--- config.mk ---
export PLATFORM = asap7
export DESIGN_NAME = video_frame_scheduler
export DESIGN_NICKNAME = d
export VERILOG_FILES = /design/src/rtl/video_frame_scheduler.sv
export SDC_FILE = /design/constraint.sdc
export NUM_CORES = 1
export LEC_CHECK = 0
export ABC_CLOCK_PERIOD_IN_PS = 690
export BUFFER_PORTS_ARGS = -buffer_cell BUFx4_ASAP7_75t_R
export CORE_ASPECT_RATIO = 2
export CORE_UTILIZATION = 45
export CORNER = TC
export CTS_BUF_LIST = BUFx8_ASAP7_75t_R
export CTS_CLUSTER_DIAMETER = 5
export DETAILED_ROUTE_END_ITERATION = 8
export GPL_TIMING_DRIVEN = 0
export PLACE_DENSITY = 0.8
export SLEW_MARGIN = 25
export SYNTH_ARGS = -nofsm -noshare
export SYNTH_HDL_FRONTEND = slang
export SYNTH_SLANG_ARGS = --single-unit
--- constraint.sdc ---
# times in ps, capacitances in fF
create_clock -name clock -period 690 [get_ports clock]
set_input_delay 138 -clock clock [delete_from_list [all_inputs] [get_ports clock]]
set_output_delay 138 -clock clock [all_outputs]
set_load 5 [all_outputs]
--- src/rtl/video_frame_scheduler.sv ---
// -----------------------------------------------------------------------------
// video_frame_scheduler
//
// Purpose:
//   Raster timing generator for the colour-bar video datapath. It keeps
//   video_x/video_y counters, decodes the sync strobes, the visible flag and
//   the line/frame start pulses from those counters, and counts completed
//   frames. It also double-buffers mouse samples so that the mouse state seen
//   by the pixel logic changes only at the start of a frame.
//
// Ports:
//   clock             in   pixel clock, rising edge
//   reset_            in   asynchronous active-low reset
//   mouse_valid       in   single-cycle strobe, mouse_*_in hold a new sample
//   mouse_x_in        in   [8:0] new mouse x
//   mouse_y_in        in   [8:0] new mouse y
//   mouse_pressed_in_ in   new button state, active low
//   video_x           out  [8:0] current pixel column
//   video_y           out  [8:0] current line
//   hsync_            out  horizontal sync, active low
//   vsync_            out  vertical sync, active low
//   visible           out  high inside the visible window
//   line_start        out  high while video_x == 0
//   frame_start       out  high while video_x == 0 and video_y == 0
//   mouse_x           out  [8:0] mouse x, stable for the whole frame
//   mouse_y           out  [8:0] mouse y, stable for the whole frame
//   mouse_pressed_    out  button state, stable for the whole frame
//   frame_count       out  [15:0] completed frames, wraps 65535 -> 0
// -----------------------------------------------------------------------------
`timescale 1ns/1ps

module video_frame_scheduler #(
   parameter int unsigned H_TOTAL      = 448,
   parameter int unsigned V_TOTAL      = 312,
   parameter int unsigned H_VISIBLE    = 352,
   parameter int unsigned V_VISIBLE    = 288,
   parameter int unsigned H_SYNC_START = 384,
   parameter int unsigned H_SYNC_WIDTH = 32,
   parameter int unsigned V_SYNC_START = 296,
   parameter int unsigned V_SYNC_WIDTH = 4
) (
   input  logic        clock,
   input  logic        reset_,
   input  logic        mouse_valid,
   input  logic [8:0]  mouse_x_in,
   input  logic [8:0]  mouse_y_in,
   input  logic        mouse_pressed_in_,
   output logic [8:0]  video_x,
   output logic [8:0]  video_y,
   output logic        hsync_,
   output logic        vsync_,
   output logic        visible,
   output logic        line_start,
   output logic        frame_start,
   output logic [8:0]  mouse_x,
   output logic [8:0]  mouse_y,
   output logic        mouse_pressed_,
   output logic [15:0] frame_count
);

   // Parameter sanity checks, evaluated at elaboration only.
   if (H_TOTAL < 2 || H_TOTAL > 512) begin : g_chk_htotal
      $error("H_TOTAL out of range");
   end
   if (V_TOTAL < 2 || V_TOTAL > 512) begin : g_chk_vtotal
      $error("V_TOTAL out of range");
   end
   if (H_VISIBLE < 1 || H_VISIBLE > H_TOTAL) begin : g_chk_hvis
      $error("H_VISIBLE out of range");
   end
   if (V_VISIBLE < 1 || V_VISIBLE > V_TOTAL) begin : g_chk_vvis
      $error("V_VISIBLE out of range");
   end
   if (H_SYNC_START + H_SYNC_WIDTH > H_TOTAL) begin : g_chk_hsync
      $error("horizontal sync window wraps past H_TOTAL-1");
   end
   if (V_SYNC_START + V_SYNC_WIDTH > V_TOTAL) begin : g_chk_vsync
      $error("vertical sync window wraps past V_TOTAL-1");
   end

   // Window bounds are 10 bits wide so that an end bound of 512 is representable.
   localparam logic [8:0] X_LAST = 9'(H_TOTAL - 1);
   localparam logic [8:0] Y_LAST = 9'(V_TOTAL - 1);
   localparam logic [9:0] H_VIS  = 10'(H_VISIBLE);
   localparam logic [9:0] V_VIS  = 10'(V_VISIBLE);
   localparam logic [9:0] HS_BEG = 10'(H_SYNC_START);
   localparam logic [9:0] HS_END = 10'(H_SYNC_START + H_SYNC_WIDTH);
   localparam logic [9:0] VS_BEG = 10'(V_SYNC_START);
   localparam logic [9:0] VS_END = 10'(V_SYNC_START + V_SYNC_WIDTH);

   logic [8:0]  x_q, x_d;
   logic [8:0]  y_q, y_d;
   logic [15:0] frame_count_q, frame_count_d;

   // Published (frame-stable) mouse state.
   logic [8:0]  mouse_x_q, mouse_x_d;
   logic [8:0]  mouse_y_q, mouse_y_d;
   logic        mouse_pressed_q, mouse_pressed_d;

   // Pending sample, waiting for the next frame wrap.
   logic [8:0]  pend_x_q, pend_x_d;
   logic [8:0]  pend_y_q, pend_y_d;
   logic        pend_pressed_q, pend_pressed_d;
   logic        pend_valid_q, pend_valid_d;

   logic        x_last, y_last, frame_wrap;
   logic [9:0]  x_ext, y_ext;

   assign x_last     = (x_q == X_LAST);
   assign y_last     = (y_q == Y_LAST);
   assign frame_wrap = x_last && y_last;

   // NOTE: every variable driven here gets a default first, so no path can
   // leave it unassigned and infer a latch.
   always_comb begin
      x_d             = x_last ? 9'd0 : x_q + 9'd1;
      y_d             = y_q;
      frame_count_d   = frame_count_q;
      mouse_x_d       = mouse_x_q;
      mouse_y_d       = mouse_y_q;
      mouse_pressed_d = mouse_pressed_q;
      pend_x_d        = pend_x_q;
      pend_y_d        = pend_y_q;
      pend_pressed_d  = pend_pressed_q;
      pend_valid_d    = pend_valid_q;

      if (x_last) begin
         y_d = y_last ? 9'd0 : y_q + 9'd1;
      end

      // Publish uses the pending value as it stood before this edge, so a
      // sample arriving on the wrap edge itself waits for the following frame.
      if (frame_wrap) begin
         frame_count_d = frame_count_q + 16'd1;
         if (pend_valid_q) begin
            mouse_x_d       = pend_x_q;
            mouse_y_d       = pend_y_q;
            mouse_pressed_d = pend_pressed_q;
         end
         pend_valid_d = 1'b0;
      end

      // Last sample in a frame wins.
      if (mouse_valid) begin
         pend_x_d       = mouse_x_in;
         pend_y_d       = mouse_y_in;
         pend_pressed_d = mouse_pressed_in_;
         pend_valid_d   = 1'b1;
      end
   end

   // NOTE: state registers use non-blocking assignments so every flop samples
   // the pre-edge values; the reset branch is asynchronous and needs no clock.
   always_ff @(posedge clock or negedge reset_) begin
      if (!reset_) begin
         x_q             <= 9'd0;
         y_q             <= 9'd0;
         frame_count_q   <= 16'd0;
         mouse_x_q       <= 9'd0;
         mouse_y_q       <= 9'd0;
         mouse_pressed_q <= 1'b1;
         pend_x_q        <= 9'd0;
         pend_y_q        <= 9'd0;
         pend_pressed_q  <= 1'b1;
         pend_valid_q    <= 1'b0;
      end else begin
         x_q             <= x_d;
         y_q             <= y_d;
         frame_count_q   <= frame_count_d;
         mouse_x_q       <= mouse_x_d;
         mouse_y_q       <= mouse_y_d;
         mouse_pressed_q <= mouse_pressed_d;
         pend_x_q        <= pend_x_d;
         pend_y_q        <= pend_y_d;
         pend_pressed_q  <= pend_pressed_d;
         pend_valid_q    <= pend_valid_d;
      end
   end

   // Strobes decode straight from the counter flops, so they move on the same
   // edge as video_x/video_y with no pipeline skew.
   assign x_ext = {1'b0, x_q};
   assign y_ext = {1'b0, y_q};

   assign hsync_      = ~((x_ext >= HS_BEG) && (x_ext < HS_END));
   assign vsync_      = ~((y_ext >= VS_BEG) && (y_ext < VS_END));
   assign visible     = (x_ext < H_VIS) && (y_ext < V_VIS);
   assign line_start  = (x_q == 9'd0);
   assign frame_start = (x_q == 9'd0) && (y_q == 9'd0);

   assign video_x        = x_q;
   assign video_y        = y_q;
   assign frame_count    = frame_count_q;
   assign mouse_x        = mouse_x_q;
   assign mouse_y        = mouse_y_q;
   assign mouse_pressed_ = mouse_pressed_q;

endmodule

==> results.sh, run 1 <==
export IMPL_cap_viol_max_count=0
export IMPL_outcome="completed"
export IMPL_ys_warnings_count=1
export IMPL_tns_ps=0
export IMPL_min_from="pend_x_q[6]$_DFFE_PN0P_"
export IMPL_overflow=0
export IMPL_clock_sinks=73
export IMPL_cts_root_buffer="BUFx8"
export IMPL_core_area_um2=110.7
export IMPL_fin_crit_sh=0.5842
export IMPL_postCtsSetupBuffers=0
export IMPL_io_pins=80
export IMPL_track_usage=0.08109
export IMPL_drc=0
export IMPL_critPathMostFrequentCell="AND4x1"
export IMPL_grt_pass1_vias=3416
export IMPL_r2r_start="video_x[0]$_DFF_PN0_"
export IMPL_p_leak_uw=0.05552
export IMPL_critPathMaxFanout=6
export IMPL_pre_cts_slack_ps=343.3
export IMPL_cts_max_path_buffers=2
export IMPL_cp_slowest_cell="DFFASRHQNx1"
export IMPL_die_area_um2=161.0
export IMPL_layout_common_cells="BUFx4 (78), DFFASRHQNx1 (73), TIEHIx1 (73), INVx1 (61), OA21x2 (24)"
export IMPL_die_h_um=16.97
export IMPL_yosysSeqAreaShare=0.5486
export IMPL_cp_cell_sequence="AND4x1, AND4x1, AND4x1, BUFx4"
export IMPL_clkTransAtPathRegs_ps=16
export IMPL_grt_first_pass_wirelength_mm=1.637
export IMPL_port_buffers=78
export IMPL_routed_via_density=5.762
export IMPL_placed_cell_area_um2=64.76
export IMPL_drt_pass1_iterations=3
export IMPL_finalCriticalPeriod_ps=403.1
export IMPL_initial_core_util=0.4559
export IMPL_cts_max_level=3
export IMPL_holdBufCountCts=0
export IMPL_wl_per_cell_um=1.702
export IMPL_cpPeakStageDelay_ps=75
export IMPL_fillCellCount=574
export IMPL_hp_class="reg2reg"
export IMPL_end_kind="output port"
export IMPL_rsz0062_at_grt="no"
export IMPL_relSlewSlack=0.3739
export IMPL_arrival_ps=265
export IMPL_p_per_area_nw_per_um2=2886
export IMPL_path_class="reg2out"
export IMPL_dp_hpwl_um=778.7
export IMPL_ys_seq_elements=73
export IMPL_diodes=0
export IMPL_grt_max_degree=74
export IMPL_ir_drop_mv=1.032
export IMPL_finalInstanceArea_um2=66.83
export IMPL_finalSetupViolCount=0
export IMPL_cp_startpoint="video_x[0]$_DFF_PN0_"
export IMPL_crit_family="simple AND/OR/NAND/NOR gates"
export IMPL_max_slew_worst_pin_slew_ps=200.3
export IMPL_worst_path_buf_inv=1
export IMPL_clk_latency_ps=53
export IMPL_antenna_left=0
export IMPL_slew_violations=0
export IMPL_hold_worst_slack_ps=59.11
export IMPL_cts_made_buffers=9
export IMPL_start_kind="flop"
export IMPL_hold_viol_final=0
export IMPL_vias=3440
export IMPL_fin_worst_skew_ps=3.470
export IMPL_rows=55
export IMPL_avgSynthCellArea_um2=0.1572
export IMPL_drt_wl_total_mm=1.016
export IMPL_syn2layout_area_growth_pct=32.48
export IMPL_cts_resized=0
export IMPL_worst_slack_ps=286.9
export IMPL_worstPathRequired_ps=552
export IMPL_fin_nets=504
export IMPL_postSynthCellCount=321
export IMPL_cts_tree="done"
export IMPL_final_common_cell="BUFx4"
export IMPL_synth_cell_types=26
export IMPL_place_gp_congestion=0.5563
export IMPL_die_x_um=9.486
export IMPL_first_iter_violations=44
export IMPL_drive_gt1_frac=0.3244
export IMPL_fmax_mhz=2481
export IMPL_syn_cell_area_um2=50.45
-- report_power, final --
part	switching [µW]	total [µW]	leakage, µW	internal [µW]
sequential	2.60	83.8	0.0112	81.2
clock	43.3	94.3	0.00264	51.1
combinational	8.95	14.8	0.0417	5.78
total	54.8	193	0.0555	138
-- state kept, by name, summed over array words and instances (netlist names) --
signal and count:
frame_count 16, mouse_pressed_ 1, mouse_x 9, mouse_y 9, pend_pressed_q 1, pend_valid_q 1, pend_x_q 9, pend_y_q 9
video_x 9, video_y 9
-- final timing paths --
path / slack [ps] / end / cells after the start
hold / removal: 59 / mouse_x[6]$_DFFE_PN0P_ / 1
hold reg to reg: 59 / mouse_x[6]$_DFFE_PN0P_ / 1
max in group asynchronous: 485 / pend_pressed_q$_DFFE_PN1P_ / 1
setup / recovery: 287 / frame_start / 4
setup reg to reg: 349 / frame_count[15]$_DFFE_PN0P_ / 5
min in group asynchronous: 111 / mouse_y[3]$_DFFE_PN0P_ / 1
-- synth_stat cells --
cell          n  area share
DFFASRHQNx1  73        0.55
INVx1        58       0.050
OA21x2       24       0.049
AO21x1       23       0.040
NOR2x1       18       0.031
AOI21x1      17       0.039
OR3x1        16       0.028
XNOR2x2      16       0.051
OR4x1        14       0.028
BUFx2        11       0.016
OR5x1         9       0.021
XNOR2x1       8       0.028
OR2x2         6       0.010
AND3x1        5      0.0087
AND4x1        4      0.0081
NAND2x1       4      0.0069
OAI21x1       4      0.0092
AND2x2        3      0.0052
BUFx3         1      0.0017
BUFx6f        1      0.0029
NOR3x2        1      0.0058
OA211x2       1      0.0023
OA22x2        1      0.0029
OR5x2         1      0.0026
TIEHIx1       1     0.00087
XOR2x2        1      0.0032
-- cell families after synthesis --
kind of cell | count (synthesis) | synth area share
other | 1 | 0.0008671
buffers and inverters | 71 | 0.07081
AOI/OAI and AO/OA | 70 | 0.1422
and+or+nand+nor | 81 | 0.1558
DFF | 73 | 0.5486
xor gates and xnor gates | 25 | 0.08179
-- per-stage QoR --
step / util / power (µW) / std cells
detailed placement: 0.5852 / 100.2 / 581
floorplan: - / 93.85 / 393
global placement: 0.5852 / 100.0 / 581
finish: 0.6040 / 192.9 / 597
global route: 0.6040 / 199.5 / 597
CTS: 0.6040 / 194.4 / 597
-- metal layers --
metal / vias up / routed length (µm) / global-route usage / part of all wire
M6: 0 / 0 / 0 / 0
M5: 0 / 48 / 0.03301 / 0.047
M2: 1919 / 317 / 0.1484 / 0.31
M3: 181 / 581 / 0.1859 / 0.57
M1: 1286 / - / - / -
M7: - / 0 / 0 / 0
M4: 54 / 67 / 0.02504 / 0.066
-- worst reg2reg max path: stages, from the launching register on --
cell	delay, ps
DFFASRHQNx1	77
OR5x1	72
OR5x1	61
BUFx2	40
OR4x1	44
XNOR2x2	30
-- cell type report --
class                   instances  area (µm²)  area share
flip-flops and latches         73       27.67      0.4140
multi-input cells             176       19.16      0.2866
repair buffers                 78       7.961      0.1191
well taps                     110       3.208     0.04799
tie cells                      73       3.193     0.04777
inverters                      58       2.537     0.03796
clock buffers                  10       1.750     0.02618
plain buffers                  13       1.035     0.01549
clock inverters                 6      0.3208    0.004799
(Power assumes the default switching activity.)
==> run 2, diff against run 1 <==
ABC_AREA = 1   (was unset)
ABC_CLOCK_PERIOD_IN_PS = 410   (was 690)
PLACE_DENSITY = 0.78   (was 0.8)
clock period = 410 ps   (was 690 ps; I/O delays follow)
==> results.sh, run 2 <==
export IMPL_fin_worst_skew_ps=3.952
export IMPL_placed_cell_area_um2=75.93
export IMPL_ir_drop_mv=1.569
export IMPL_postSynthCellCount=419
export IMPL_hold_viol_final=0
export IMPL_routed_via_density=5.526
export IMPL_grt_pass1_vias=4029
export IMPL_cts_root_buffer="BUFx8"
export IMPL_start_kind="flop"
export IMPL_synth_comb_area_leader="simple AND/OR/NAND/NOR gates"
export IMPL_finalSetupViolCount=0
export IMPL_die_h_um=18.51
export IMPL_place_gp_congestion=0.5770
export IMPL_worstPathRequired_ps=328
export IMPL_critPathMaxFanout=5
export IMPL_final_common_cell="BUFx4"
export IMPL_die_x_um=10.25
export IMPL_cts_resized=0
export IMPL_io_pins=80
export IMPL_synth_most_common_cell="INVx1"
export IMPL_rsz0062_at_grt="no"
export IMPL_critPathMostFrequentCell="OR4x1"
export IMPL_rows=60
export IMPL_synth_top_cells_by_area="DFFASRHQNx1 (45%), NOR2x1 (8.7%), NOR2x2 (8.3%)"
export IMPL_finalInstanceArea_um2=78.06
export IMPL_slew_violations=0
export IMPL_cp_slowest_cell="DFFASRHQNx1"
export IMPL_reg2reg_depth=7
export IMPL_path_class="reg2out"
export IMPL_drive_gt1_frac=0.3128
export IMPL_yosys_area_top_type="DFFASRHQNx1"
export IMPL_grt_first_pass_wirelength_mm=1.885
export IMPL_synth_top_area_frac=0.4513
export IMPL_pre_cts_slack_ps=107.3
export IMPL_wl_m2_um=321
export IMPL_core_area_um2=133.0
export IMPL_drt_pass1_iterations=3
export IMPL_end_kind="output port"
export IMPL_cp_cell_sequence="INVx1, OR4x1, OR4x1, NOR2x1, BUFx4"
export IMPL_vias=3896
export IMPL_arrival_ps=274
export IMPL_track_usage=0.07925
export IMPL_synth_compound_area_frac=0.1374
export IMPL_cts_tree="done"
export IMPL_layout_common_cells="BUFx4 (79), INVx1 (74), DFFASRHQNx1 (73), TIEHIx1 (73), NOR2x1 (61)"
export IMPL_postCtsSetupBuffers=0
export IMPL_yosysSeqAreaShare=0.4513
export IMPL_p_leak_uw=0.06563
export IMPL_drt_wl_total_mm=1.128
export IMPL_synth_simple_area_share=0.2932
export IMPL_largest_register_ffs=16
export IMPL_first_iter_violations=61
export IMPL_port_buffers=78
export IMPL_synth_cell_types=30
export IMPL_syn_cell_area_um2=61.32
export IMPL_die_area_um2=189.8
export IMPL_avgSynthCellArea_um2=0.1464
export IMPL_clk_latency_ps=54
export IMPL_grt_max_degree=74
export IMPL_cts_max_path_buffers=2
export IMPL_ys_seq_elements=73
export IMPL_initial_core_util=0.4612
export IMPL_wl_per_cell_um=1.600
export IMPL_clkTransAtPathRegs_ps=17
export IMPL_overflow=0
export IMPL_synth_ff_type="DFFASRHQNx1"
export IMPL_hold_depth=2
export IMPL_yosys_top_cells_count="INVx1 (74), DFFASRHQNx1 (73), NOR2x1 (61)"
export IMPL_outcome="completed"
export IMPL_relSlewSlack=0.4249
export IMPL_dp_hpwl_um=916.3
export IMPL_synth_adder_area_share=0
export IMPL_antenna_left=0
export IMPL_m3_wirelength_um=669
export IMPL_async_reset_ff_frac=1.000
export IMPL_holdBufCountCts=0
export IMPL_p_per_area_nw_per_um2=4247
export IMPL_cts_max_level=3
export IMPL_fin_crit_sh=0.8677
export IMPL_clock_sinks=73
export IMPL_drc=0
export IMPL_cap_viol_max_count=0
export IMPL_ys_warnings_count=1
export IMPL_wl_m4_um=72
export IMPL_fin_nets=602
export IMPL_cpPeakStageDelay_ps=70
export IMPL_hp_class="in2reg"
export IMPL_synth_xor_area_frac=0.03400
export IMPL_cts_made_buffers=9
export IMPL_syn2layout_area_growth_pct=27.30
export IMPL_tns_ps=0
export IMPL_finalCriticalPeriod_ps=355.8
export IMPL_worst_slack_ps=54.24
export IMPL_max_slew_worst_pin_slew_ps=184.0
export IMPL_diodes=0
export IMPL_fmax_mhz=2811
run 2: worst paths after layout:
check / start / endpoint / slack, ps
max: video_y[4]$_DFFE_PN0P_ / frame_start / 54
min: mouse_y_in[0] / pend_y_q[0]$_DFFE_PN0P_ / 54
max reg2reg: video_y[5]$_DFFE_PN0P_ / mouse_x[2]$_DFFE_PN0P_ / 101
min reg2reg: frame_count[13]$_DFFE_PN0P_ / frame_count[13]$_DFFE_PN0P_ / 63
max in group asynchronous: reset_ / mouse_pressed_$_DFFE_PN1P_ / 259
min in group asynchronous: reset_ / video_y[5]$_DFFE_PN0P_ / 58
run 2: metrics by stage:
stage	utilization	power, µW	instances	hold WS [ps]
6_report	0.5871	331.5	705	54.46
3_3_place_gp	0.5711	170.3	689	61.29
2_1_floorplan	-	160.0	491	55.33
4_1_cts	0.5871	334.7	705	53.47
5_1_grt	0.5871	342.0	705	51.20
3_5_place_dp	0.5711	170.8	689	63.35
run 2: cells by family (layout without fill, tap and decap cells):
group | Yosys count | after routing
buf+inv | 95 | 189
other cells | 1 | 73
simple gates | 159 | 159
flops | 73 | 73
compound gates | 78 | 78
xor+xnor | 13 | 13
run 2: routing by layer:
layer  part of all wire  vias up  GRT usage
M7                    0        -          0
M6                    0        0          0
M5                0.058        0    0.03963
M4                0.064       59    0.02193
M3                 0.59      183     0.1848
M2                 0.28     2126     0.1354
M1                    -     1528          -
run 2: critical path, delay by kind of cell, from the launching register on:
kind	cells	cell delay, ps
buf+inv	2	58
flops	1	70
simple gates	3	90
run 2: cell type report:
cell class	instances	area (µm²)
Clock inverter	7	0.5540
Buffer	13	1.414
Tap cell	120	3.499
Timing Repair Buffer	78	7.961
Inverter	82	3.703
Tie cell	73	3.193
Clock buffer	9	1.575
Multi-Input combinational cell	250	28.49
Fill cell	701	54.91
Sequential cell	73	27.67
run 2: report_power, final:
group	switching [µW]	internal (µW)	leakage, µW	total [µW]
registers	3.76	136	0.0111	140
clock network	81.9	81.9	0.00276	164
logic	17.5	10.2	0.0517	27.8
==> run 3, diff against run 2 <==
CAP_MARGIN = 20   (was unset)
CORE_UTILIZATION = 59   (was 45)
PLACE_DENSITY = 0.95   (was 0.78)
==> results.sh, run 3 (synthesized netlist as in run 2, its figures left out) <==
export IMPL_outcome="completed"
export IMPL_drt_pass1_iterations=4
export IMPL_slew_violations=0
export IMPL_io_pins=80
export IMPL_cts_max_level=3
export IMPL_rsz0062_at_grt="no"
export IMPL_worstPathRequired_ps=328
export IMPL_finalSetupViolCount=0
export IMPL_layout_common_cells="BUFx4 (79), INVx1 (74), DFFASRHQNx1 (73), TIEHIx1 (73), NOR2x1 (61)"
export IMPL_wl_per_cell_um=1.716
export IMPL_routed_via_density=5.787
export IMPL_fin_nets=602
export IMPL_diodes=0
export IMPL_first_iter_violations=87
export IMPL_multiInputGateArea_um2=28.49
export IMPL_post_route_util=0.7585
export IMPL_critPathMaxFanout=5
export IMPL_ir_drop_mv=2.215
export IMPL_rows=53
export IMPL_largest_register_ffs=16
export IMPL_postCtsSetupBuffers=0
export IMPL_cts_root_buffer="BUFx8"
export IMPL_place_gp_congestion=0.5573
export IMPL_max_slew_worst_pin_slew_ps=226.6
export IMPL_hp_class="in2async"
export IMPL_finalCriticalPeriod_ps=357.7
export IMPL_fin_crit_sh=0.8723
export IMPL_die_h_um=16.42
export IMPL_p_leak_uw=0.06580
export IMPL_worst_slack_ps=52.35
export IMPL_fmax_mhz=2796
export IMPL_cts_made_buffers=9
export IMPL_end_kind="output port"
export IMPL_die_x_um=9.208
export IMPL_grt_pass1_vias=4144
export IMPL_final_common_cell="BUFx4"
export IMPL_reg2reg_depth=7
export IMPL_p_per_area_nw_per_um2=4347
export IMPL_drive_gt1_frac=0.3128
export IMPL_syn2layout_area_growth_pct=27.13
export IMPL_grt_max_degree=74
export IMPL_antenna_left=0
export IMPL_seq_area_um2=27.67
export IMPL_cap_viol_max_count=0
export IMPL_cts_resized=0
export IMPL_grt_first_pass_wirelength_mm=1.924
export IMPL_clock_sinks=73
export IMPL_tns_ps=0
export IMPL_initial_core_util=0.5967
export IMPL_fillCellCount=447
export IMPL_vias=3999
export IMPL_holdBufCountCts=0
export IMPL_drt_wl_total_mm=1.186
export IMPL_pre_cts_slack_ps=105.3
export IMPL_cts_tree="done"
export IMPL_path_class="reg2out"
export IMPL_start_kind="flop"
export IMPL_overflow=0
export IMPL_drc=0
export IMPL_clk_latency_ps=55
export IMPL_port_buffers=78
export IMPL_fin_worst_skew_ps=3.573
export IMPL_die_area_um2=151.2
export IMPL_track_usage=0.1005
export IMPL_hold_viol_final=0
export IMPL_power_total_uw=338.9
export IMPL_clkTransAtPathRegs_ps=18
export IMPL_arrival_ps=276
export IMPL_dp_hpwl_um=946.7
export IMPL_relSlewSlack=0.2919
export IMPL_core_area_um2=102.8
export IMPL_cts_max_path_buffers=2
==> run 3: cell count changes in the layout (fill, tap and decap cells not counted), sizes merged <==
cell	change
CKINVDC	+1
INV	-1
==> run 3: routing by layer <==
metal,share of wire,up-vias,wire (µm),GRT usage
M3,0.62,207,740,0.2610
M5,0.051,0,60,0.03689
M7,0,-,0,0
M1,-,1528,-,-
M4,0.062,64,74,0.02859
M2,0.26,2200,310,0.1545
M6,0,0,0,0
==> run 3: layout make-up <==
cell class / count / area share
Buffer: 13 / 0.01814
Clock buffer: 9 / 0.02020
Clock inverter: 7 / 0.01103
Inverter: 82 / 0.04750
Multi-Input combinational cell: 250 / 0.3654
Sequential cell: 73 / 0.3550
Tap cell: 106 / 0.03965
Tie cell: 73 / 0.04096
Timing Repair Buffer: 78 / 0.1021
==> run 3: power breakdown <==
part	leakage (µW)	total [µW]	internal, µW	switching, µW
clock network	0.00293	171	84.1	86.7
logic	0.0517	28.2	10.2	18.0
registers	0.0111	140	136	3.88
total	0.0658	339	230	109
==> run 3: path summary, 6_finish.rpt <==
| path | to | from | slack [ps] |
|---|---|---|---|
| setup / recovery | frame_start | video_y[3]$_DFFE_PN0P_ | 52 |
| hold / removal | frame_count[12]$_DFFE_PN0P_ | reset_ | 48 |
| setup reg to reg | mouse_x[7]$_DFFE_PN0P_ | video_x[8]$_DFF_PN0_ | 98 |
| hold reg to reg | frame_count[13]$_DFFE_PN0P_ | frame_count[13]$_DFFE_PN0P_ | 64 |
| max in group asynchronous | pend_pressed_q$_DFFE_PN1P_ | reset_ | 263 |
| min in group clock | pend_x_q[0]$_DFFE_PN0P_ | mouse_x_in[0] | 53 |
==> run 3: critical path, cell delays in order, from the launching register on <==
cell and delay [ps]:
DFFASRHQNx1 57, BUFx3 29, INVx2 17, OR4x1 40, OR4x1 36, NOR2x1 13
BUFx4 30
==> run 3: through the flow <==
stage / hold WS (ps) / area, µm² / std cells
floorplan: 55.33 / 64.47 / 491
global placement: 61.28 / 75.52 / 675
detailed placement: 62.30 / 75.52 / 675
CTS: 53.50 / 77.96 / 691
global route: 50.09 / 77.96 / 691
finish: 47.97 / 77.96 / 691
